### src/rtl/cntrl_pkg.sv
// -----------------------------------------------------------------------------
// cntrl_pkg
//   Shared definitions for the multi-cycle control sequencer:
//     - one-hot state bit indices, state width and the one-hot state enum
//     - instruction class encodings as decoded upstream
//     - helper that derives the wait-timer width from the timeout limit
//   No ports; imported by cntrl_wait_timer and cntrl_sequencer.
// -----------------------------------------------------------------------------
package cntrl_pkg;

  localparam int STATE_W  = 8;

  localparam int IDX_PC   = 0;
  localparam int IDX_IF   = 1;
  localparam int IDX_DEC  = 2;
  localparam int IDX_RF   = 3;
  localparam int IDX_ALU  = 4;
  localparam int IDX_DMEM = 5;
  localparam int IDX_WB   = 6;
  localparam int IDX_ERR  = 7;

  typedef enum logic [STATE_W-1:0] {
    ST_PC   = 8'b0000_0001,
    ST_IF   = 8'b0000_0010,
    ST_DEC  = 8'b0000_0100,
    ST_RF   = 8'b0000_1000,
    ST_ALU  = 8'b0001_0000,
    ST_DMEM = 8'b0010_0000,
    ST_WB   = 8'b0100_0000,
    ST_ERR  = 8'b1000_0000
  } state_t;

  typedef enum logic [1:0] {
    IC_ALU    = 2'd0,
    IC_LOAD   = 2'd1,
    IC_STORE  = 2'd2,
    IC_BRANCH = 2'd3
  } iclass_t;

  // Wait timer must hold values 0..timeout_cyc; never narrower than one bit
  // so a disabled timeout (0) still yields a legal vector.
  function automatic int wait_timer_width(input int timeout_cyc);
    int w;
    w = $clog2(timeout_cyc + 1);
    return (w < 1) ? 1 : w;
  endfunction

endpackage

### src/rtl/cntrl_wait_timer.sv
// -----------------------------------------------------------------------------
// cntrl_wait_timer
//   Counts memory-phase wait cycles and flags when the count has reached the
//   timeout limit. The sequencer clears it whenever it is outside IF/DMEM, so
//   each memory phase starts counting from zero.
//
//   Parameters:
//     TIMEOUT_CYC  wait-cycle limit; 0 disables the timeout (expired stays 0)
//   Ports:
//     clk      in   rising-edge clock
//     I_reset  in   synchronous active-high reset
//     clear    in   force count to zero
//     inc      in   advance count by one (saturating)
//     expired  out  count equals TIMEOUT_CYC
// -----------------------------------------------------------------------------
module cntrl_wait_timer
  import cntrl_pkg::*;
#(
  parameter int TIMEOUT_CYC = 16
) (
  input  logic clk,
  input  logic I_reset,
  input  logic clear,
  input  logic inc,
  output logic expired
);

  localparam int               TMR_W = wait_timer_width(TIMEOUT_CYC);
  localparam logic [TMR_W-1:0] LIMIT = TMR_W'(TIMEOUT_CYC);
  localparam logic [TMR_W-1:0] TMAX  = {TMR_W{1'b1}};

  logic [TMR_W-1:0] count;

  // Clear has priority over increment; saturation keeps a disabled timeout
  // from wrapping during an arbitrarily long wait.
  always_ff @(posedge clk) begin
    if (I_reset || clear) begin
      count <= '0;
    end else if (inc && (count != TMAX)) begin
      count <= count + TMR_W'(1);
    end
  end

  generate
    if (TIMEOUT_CYC == 0) begin : g_no_timeout
      assign expired = 1'b0;
    end else begin : g_timeout
      assign expired = (count == LIMIT);
    end
  endgenerate

endmodule

### src/rtl/cntrl_sequencer.sv
// -----------------------------------------------------------------------------
// cntrl_sequencer
//   Multi-cycle control sequencer for the 32-bit core. Walks the one-hot phase
//   sequence PC -> IF -> DEC -> RF -> ALU -> {WB | DMEM | PC}, with the path
//   after ALU chosen by the instruction class latched in DEC. Memory phases
//   (IF, DMEM) wait for I_mem_ready and trap into ERR on timeout. A global
//   stall freezes the sequence; ERR is left only through reset.
//
//   Optional build macro: CNTRL_PERF_EN
//     defined   -> retired-instruction and stall/wait-cycle counters are built
//     undefined -> O_retired / O_stall_cyc are tied to zero, no counter flops
//
//   Parameters:
//     CNT_W        performance counter width
//     TIMEOUT_CYC  memory wait limit before trap; 0 disables the trap
//   Ports:
//     clk          in   rising-edge clock
//     I_reset      in   synchronous active-high reset
//     I_iclass     in   instruction class (0 ALU, 1 LOAD, 2 STORE, 3 BRANCH)
//     I_mem_ready  in   memory handshake for IF / DMEM
//     I_stall      in   global freeze
//     O_enpc .. O_enwb  out  per-unit enables (state gated by ~I_stall)
//     O_memwe      out  data-memory write strobe (STORE in DMEM)
//     O_state      out  current one-hot state
//     O_busy       out  high outside PC and ERR
//     O_err        out  sticky timeout trap flag
//     O_retired    out  retired instruction count (saturating)
//     O_stall_cyc  out  stalled / waiting cycle count (saturating)
// -----------------------------------------------------------------------------
module cntrl_sequencer
  import cntrl_pkg::*;
#(
  parameter int CNT_W       = 32,
  parameter int TIMEOUT_CYC = 16
) (
  input  logic               clk,
  input  logic               I_reset,
  input  logic [1:0]         I_iclass,
  input  logic               I_mem_ready,
  input  logic               I_stall,
  output logic               O_enpc,
  output logic               O_enmem,
  output logic               O_endec,
  output logic               O_enrg,
  output logic               O_enalu,
  output logic               O_enwb,
  output logic               O_memwe,
  output logic [STATE_W-1:0] O_state,
  output logic               O_busy,
  output logic               O_err,
  output logic [CNT_W-1:0]   O_retired,
  output logic [CNT_W-1:0]   O_stall_cyc
);

  state_t  state_q;
  iclass_t class_q;
  logic    err_q;
  logic    in_wait;
  logic    tmr_inc;
  logic    expired;

  assign in_wait = (state_q == ST_IF) || (state_q == ST_DMEM);
  assign tmr_inc = in_wait && !I_mem_ready && !I_stall;

  // Held clear outside the memory phases, so entry to IF/DMEM sees zero.
  cntrl_wait_timer #(
    .TIMEOUT_CYC (TIMEOUT_CYC)
  ) u_wait_timer (
    .clk     (clk),
    .I_reset (I_reset),
    .clear   (!in_wait),
    .inc     (tmr_inc),
    .expired (expired)
  );

  // Phase sequencing. Stall freezes everything except ERR (which is frozen
  // anyway). In memory phases ready is checked before expiry so a late ready
  // still completes the phase. The class is latched only on the cycle DEC
  // actually advances; anything not one-hot falls back to PC.
  always_ff @(posedge clk) begin
    if (I_reset) begin
      state_q <= ST_PC;
      class_q <= IC_ALU;
      err_q   <= 1'b0;
    end else begin
      case (state_q)
        ST_PC: begin
          if (!I_stall) state_q <= ST_IF;
        end
        ST_IF: begin
          if (!I_stall) begin
            if (I_mem_ready) begin
              state_q <= ST_DEC;
            end else if (expired) begin
              state_q <= ST_ERR;
              err_q   <= 1'b1;
            end
          end
        end
        ST_DEC: begin
          if (!I_stall) begin
            class_q <= iclass_t'(I_iclass);
            state_q <= ST_RF;
          end
        end
        ST_RF: begin
          if (!I_stall) state_q <= ST_ALU;
        end
        ST_ALU: begin
          if (!I_stall) begin
            case (class_q)
              IC_ALU:            state_q <= ST_WB;
              IC_LOAD, IC_STORE: state_q <= ST_DMEM;
              default:           state_q <= ST_PC;
            endcase
          end
        end
        ST_DMEM: begin
          if (!I_stall) begin
            if (I_mem_ready) begin
              state_q <= (class_q == IC_STORE) ? ST_PC : ST_WB;
            end else if (expired) begin
              state_q <= ST_ERR;
              err_q   <= 1'b1;
            end
          end
        end
        ST_WB: begin
          if (!I_stall) state_q <= ST_PC;
        end
        ST_ERR: begin
          state_q <= ST_ERR;
        end
        default: begin
          state_q <= ST_PC;
        end
      endcase
    end
  end

  assign O_state = state_q;
  assign O_err   = err_q;
  assign O_busy  = !(state_q[IDX_PC] || state_q[IDX_ERR]);

  assign O_enpc  = state_q[IDX_PC]  & ~I_stall;
  assign O_enmem = (state_q[IDX_IF] | state_q[IDX_DMEM]) & ~I_stall;
  assign O_endec = state_q[IDX_DEC] & ~I_stall;
  assign O_enrg  = state_q[IDX_RF]  & ~I_stall;
  assign O_enalu = state_q[IDX_ALU] & ~I_stall;
  assign O_enwb  = state_q[IDX_WB]  & ~I_stall;

  // The write strobe is frozen with the rest of the datapath so a stalled
  // DMEM cycle cannot issue a duplicate store.
  assign O_memwe = state_q[IDX_DMEM] & (class_q == IC_STORE) & ~I_stall;

`ifdef CNTRL_PERF_EN
  localparam logic [CNT_W-1:0] CMAX = {CNT_W{1'b1}};

  logic             retire_evt;
  logic             stall_evt;
  logic [CNT_W-1:0] retired_q;
  logic [CNT_W-1:0] stall_cyc_q;

  // A retire is any non-stalled edge that lands in PC from a final phase.
  assign retire_evt = !I_stall &&
                      ((state_q == ST_WB) ||
                       ((state_q == ST_DMEM) && I_mem_ready && (class_q == IC_STORE)) ||
                       ((state_q == ST_ALU) && (class_q == IC_BRANCH)));

  assign stall_evt  = I_stall || (in_wait && !I_mem_ready);

  // Both counters stick at all-ones instead of wrapping.
  always_ff @(posedge clk) begin
    if (I_reset) begin
      retired_q   <= '0;
      stall_cyc_q <= '0;
    end else begin
      if (retire_evt && (retired_q != CMAX)) retired_q <= retired_q + CNT_W'(1);
      if (stall_evt && (stall_cyc_q != CMAX)) stall_cyc_q <= stall_cyc_q + CNT_W'(1);
    end
  end

  assign O_retired   = retired_q;
  assign O_stall_cyc = stall_cyc_q;
`else
  assign O_retired   = '0;
  assign O_stall_cyc = '0;
`endif

endmodule

### config.mk
export PLATFORM = ihp-sg13g2
export DESIGN_NAME = cntrl_sequencer
export DESIGN_NICKNAME = d
export VERILOG_FILES = /design/src/rtl/cntrl_pkg.sv /design/src/rtl/cntrl_wait_timer.sv /design/src/rtl/cntrl_sequencer.sv
export SDC_FILE = /design/constraint.sdc
export NUM_CORES = 1
export LEC_CHECK = 0
export BUFFER_PORTS_ARGS = -buffer_cell sg13g2_buf_2
export CAP_MARGIN = 20
export CORE_MARGIN = 20
export CORE_UTILIZATION = 43
export DETAILED_ROUTE_END_ITERATION = 10
export PLACE_DENSITY = 0.84
export SLEW_MARGIN = 20
export SYNTH_ARGS = -nofsm -noshare
export SYNTH_HDL_FRONTEND = slang
export SYNTH_SLANG_ARGS = --single-unit
### constraint.sdc
create_clock -name clk -period 1.2 [get_ports clk]
set_input_delay 0.06 -clock clk [delete_from_list [all_inputs] [get_ports clk]]
set_output_delay 0.06 -clock clk [all_outputs]
set_load 0.02 [all_outputs]
## Word-level counts from Yosys, hierarchy flattened

Index checks and enable logic that the tools add are counted.

- $lt $le $gt $ge: 0
- Muxes and demuxes: 13
- $add $sub $neg: 1
- $mul: 0
- Bitwise gates (word level): 11
- Equal/unequal tests: 19
- Reduce and logical (&&, ||, !) cells: 16
- Div/mod/pow operators: 0
- Shift-type cells: 0

Operators with widths:

| operator | number |
|---|---|
| $mux 8 | 10 |
| $pmux 8 s8 | 1 |
| $ne 2x2->1 const B | 7 |
| $pmux 7 s2 | 1 |
| $and 1x1->1 | 8 |
| $eq 8x1->1 const B | 1 |
| $eq 8x2->1 const B | 1 |
| $eq 8x3->1 const B | 1 |
| $eq 8x4->1 const B | 1 |
| $eq 8x5->1 const B | 1 |
| $eq 8x6->1 const B | 1 |
| $eq 8x7->1 const B | 1 |
| $eq 8x8->1 const B | 1 |
| $mux 7 | 1 |
| $reduce_and 7->1 | 1 |
| $add 5x1->5 const B | 1 |
| $eq 5x5->1 const B | 1 |
| $ne 5x5->1 const B | 1 |
| $logic_not 1->1 | 4 |
| $reduce_and 4->1 | 1 |
| $reduce_or 2->1 | 2 |
| $logic_and 1x1->1 | 3 |
| $logic_or 1x1->1 | 3 |
| $eq 2x1->1 const B | 1 |
| 5 further kinds | 6 |

- Latch bits: 0
- Flip-flop bits (word level): 16
- ROM bits: 0
- Memories: 0
- RAM bits: 0

## Longest topological paths before layout

- Depth after elaboration: 5
- Mapped depth: 7

## Cells and area by module

Synthesis repeated with hierarchy kept, for this count alone.

- Cells, all modules: 199
- Area, all modules: 2422.1 um^2

Modules (own cells, without submodules):

| module | times used | cells an instance | area each (um^2) |
|---|---|---|---|
| cntrl_sequencer | 1 | 172 | 1963.0 |
| cntrl_wait_timer | 1 | 27 | 459.0 |

## Worst setup path after synthesis

OpenSTA, ideal clock, no wires.

- Kind: reg-to-reg
- Start: reg state_q[6], in the netlist O_state[6]
- End: reg u_wait_timer.count[3]
- Path buffers: 2
- Path slack: -0.005 ns
- Data required time: 1.062 ns
- Clock period less this slack: 1.205 ns
- Cell stages (with the launch flop): 8
- Arrival time: 1.067 ns
- Cells stage by stage: dfrbpq_1 buf_16 nor4_2 and4_1 and2_1 buf_8 nand3_1 a221oi_1

- Cells in the longest elaborated chain, start to end: 5
- Elaborated cells on any way between the ends: 8

RTL lines:

| element | RTL line | text |
|---|---|---|
| start, declared | cntrl_sequencer.sv:55 | `state_t state_q;` |
| start signal, assigned | cntrl_sequencer.sv:121 | `state_q <= (class_q == IC_STORE) ? ST_PC : ST_WB;` |
| $eq 8x2->1 / $eq 8x6->1 (equally long branches) | cntrl_sequencer.sv:62 | `assign in_wait = (state_q == ST_IF) \|\| (state_q == ST_DMEM);` |
| $logic_or 1x1->1 * | cntrl_sequencer.sv:62 |  |
| $logic_and 1x1->1 (2 in series) | cntrl_sequencer.sv:63 | `assign tmr_inc = in_wait && !I_mem_ready && !I_stall;` |
| $logic_and 1x1->1 | cntrl_wait_timer.sv:39 | `end else if (inc && (count != TMAX)) begin` |
| end signal, assigned | cntrl_wait_timer.sv:40 | `count <= count + TMR_W'(1);` |
| end, declared | cntrl_wait_timer.sv:32 | `logic [TMR_W-1:0] count;` |

Every way passes the cells marked *; elsewhere a longest branch is shown, timed or not.
A chain may end at the register's enable or synchronous reset.

## Final worst setup path

- Start: reg state_q[3], in the netlist O_state[3]
- End: reg state_q[1], in the netlist O_state[1]

- Cells in the longest elaborated chain, start to end: 3
- Elaborated cells on any way between the ends: 17

RTL lines:

| element | RTL line | text |
|---|---|---|
| $eq 8x1->1, or another cell as far along | cntrl_sequencer.sv:86 | `case (state_q)` |
| $ne 2x2->1 (no source line) | - |  |
| $reduce_and 7->1 (no source line) | - |  |

Several ways; a longest one is shown, not always the timed one.

==> flow_summary.yaml <==
routing:
  metal2Wirelength_um: 3180
  viasPerCell: 5.09
  wl_metal4_um: 341
  drtPass1Iterations: 4
  wirelength_um: 6330
  dr_total_vias: 1380
  drc: 0
  drt-initial-drc-count: 73
  wl_metal3_um: 2810
  wire_per_inst_um: 23.4
  ant_nets: 0
clock_tree:
  cts.sinks: 16
  cts_buffer_depth: 2
  cts_hold_buf: 0
  cts_root_buffer: "buf_4"
  cts_tree: "built"
  cts_buffers: 5
  clk-insertion-delay-late_ns: 0.19
  path_clk_slew_ns: 0.04
  htreeDepth: 2
logic_synthesis:
  synthesis.area_um2: 2620
  synth_top_flop_cell: "dfrbpq_1"
  synth-seq-area-share: 0.299
  netlist-cell-type-count: 31
  syn_area_per_cell_um2: 12.2
  synth-seq-cells: 16
  yosys_warnings: 1
  syn_inst: 215
power:
  vdd_drop_max_mv: 3.06
  p_leak_nw: 160
  p_per_area_nw_per_um2: 529
finish:
  final_nets: 276
  fillers: 344
  layout_commonest_cell: "tielo"
  antennaDiodeCount: 0
  seqCellArea_um2: 798
  final_cell_mix: "tielo (64), buf_2 (28), buf_1 (18)"
  multi_input_area_um2: 1220
  area_growth_pct: 18.8
  drive_above_1_share: 0.192
  postLayoutCellArea_um2: 3110
worst_hold_path:
  hp-class: "input pin to flip-flop"
  hold_start: "I_reset"
  min_path_cells: 2
  whs_endpoint: "O_err$_SDFFE_PP0P_"
placed_design:
  place.gp.congestion: 0.563
  dp_hpwl_um: 5030
  io_buffers: 22
  place_ws_ns: -0.00119
  dpl-instance-area_um2: 2890
sta:
  drv_fanout: 0
  relSlewSlack: 0.905
  report.final.slew_viol_count: 0
  finalCritPeriodShare: 0.988
  grt_setup_unrepaired: "yes"
  max_freq_ghz: 0.843
  finalWorstSetupSlack_ns: 0.0144
  fin_skew_ns: 0.00353
  tightest_slew_ns: 0.238
  setup-violations-final: 0
  fin_crit_ns: 1.19
  hold_viol_final: 0
run_status:
  status: "complete, no violations"
die:
  ioPinCount: 87
  tap_cells: 0
  num_rows: 19
  initial_core_util: 0.469
  die_area_um2: 13900
  die_height_um: 118
  core_area_um2: 5580
  die_x_um: 118
critical_path:
  end_kind: "flip-flop"
  critPathArrivalTime_ns: 1.25
  rrSetupSlack_ns: 0.01
  worstPathRequired_ns: 1.27
  reg2reg_depth: 6
  worstPathMaxFanout: 6
  start_kind: "flip-flop"
  r2r_end: "O_state[1]$_SDFFE_PP0P_"
  path_class: "flip-flop to flip-flop"
  r2r_start: "O_state[3]$_SDFFE_PP0P_"
global_route:
  antenna_found_initial: 0
  grt_pass1_vias: 1376
  grt_pass1_wl_um: 9190
  grt_use_total: 0.0610
  grt_overflow: 0
  grt_start_max_net_pins: 9
job:
  drv_cap: 0
[Yosys cell counts, types with 3 or more instances]
cell,count,area (um2)
inv_1,10,54.4
nand2b_1,9,81.6
a21o_1,6,76.2
o21ai_1,10,90.7
nor2b_1,6,54.4
nand4_1,3,32.7
buf_1,67,486
nor4_1,5,54.4
xor2_1,3,43.5
and2_1,3,27.2
dfrbpq_1,16,784
mux2_1,3,54.4
nand2_1,9,65.3
nor4_2,3,65.3
or2_1,3,27.2
a21oi_1,11,99.8
or4_1,4,58.1
nor2_1,9,65.3
nand3_1,6,54.4
nor3_1,12,109
buf_2,4,36.3
[area by class of cell]
type | count | area share
Multi-Input combinational cell | 114 | 0.393
Sequential cell | 16 | 0.256
Tie cell | 80 | 0.186
Timing Repair Buffer | 43 | 0.117
Clock buffer | 8 | 0.0303
Inverter | 10 | 0.0175
[report_power, final]
| group | internal (mW) | switching, mW |
|---|---|---|
| sequential | 0.768 | 0.0317 |
| combinational | 0.195 | 0.337 |
| clock | 0.181 | 0.133 |
[timing repair]
action | in CTS | in global routing
endpoints found under the setup margin | 1 | 15
resized for setup | 3 | 16
setup buffers | 1 | 7
pin swaps | 1 | 8
[metrics by stage]
stage | utilization | total power [mW] | instances | setup TNS (ns) | hold WS [ns]
floorplan | - | 1.19 | 293 | 0 | 0.166
global placement | 0.518 | 1.26 | 255 | 0 | 0.232
detailed placement | 0.518 | 1.27 | 255 | -0.00119 | 0.238
CTS | 0.538 | 1.60 | 264 | 0 | 0.0378
global route | 0.558 | 1.73 | 271 | -0.0661 | 0.0325
finish | 0.558 | 1.65 | 271 | 0 | 0.0370
[routing by layer]
metal | track usage | vias to the layer above | part of all wire
Metal5 | 0 | - | 0
Metal4 | 0.00171 | 0 | 0.054
Metal3 | 0.0981 | 59 | 0.44
Metal2 | 0.151 | 615 | 0.50
Metal1 | - | 706 | -
[state kept, by name, summed over array words and instances (netlist names)]
name	count
O_state	8
u_wait_timer.count	5
class_q	2
O_err	1
[cell families (layout without fill, tap and decap cells)]
| kind of cell | after synthesis | count (layout) | share of synthesized area |
|---|---|---|---|
| xor gates and xnor gates | 3 | 3 | 0.0166 |
| buffers and inverters | 83 | 61 | 0.246 |
| AOI/OAI and AO/OA | 31 | 31 | 0.121 |
| DFF | 16 | 16 | 0.299 |
| muxes | 3 | 3 | 0.0208 |
| other | 2 | 80 | 0.00554 |
| and+or+nand+nor | 77 | 77 | 0.291 |
[worst max-delay path by stage]
stage | startpoint | to | slack, ns | cells after the start
CTS | O_state[4]$_SDFFE_PP0P_ | u_wait_timer.count[3]$_SDFFE_PP0P_ | 0.008 | 5
global placement | O_state[5]$_SDFFE_PP0P_ | O_state[2]$_SDFFE_PP0P_ | 0.06 | 5
floorplan | O_state[0]$_SDFFE_PP1P_ | O_state[2]$_SDFFE_PP0P_ | 0.03 | 6
detailed placement | O_state[0]$_SDFFE_PP1P_ | u_wait_timer.count[3]$_SDFFE_PP0P_ | -0.001 | 5
finish | O_state[3]$_SDFFE_PP0P_ | O_state[1]$_SDFFE_PP0P_ | 0.01 | 6
global route | O_state[5]$_SDFFE_PP0P_ | u_wait_timer.count[3]$_SDFFE_PP0P_ | -0.03 | 5
[critical path, stage by stage, from the launching register on]
cell,delay [ns]
dfrbpq_2,0.21
or4_1,0.30
buf_2,0.12
or4_1,0.19
buf_1,0.10
a21o_1,0.11
nand3_1,0.04
Note: power is estimated with default switching activity, not from simulation.
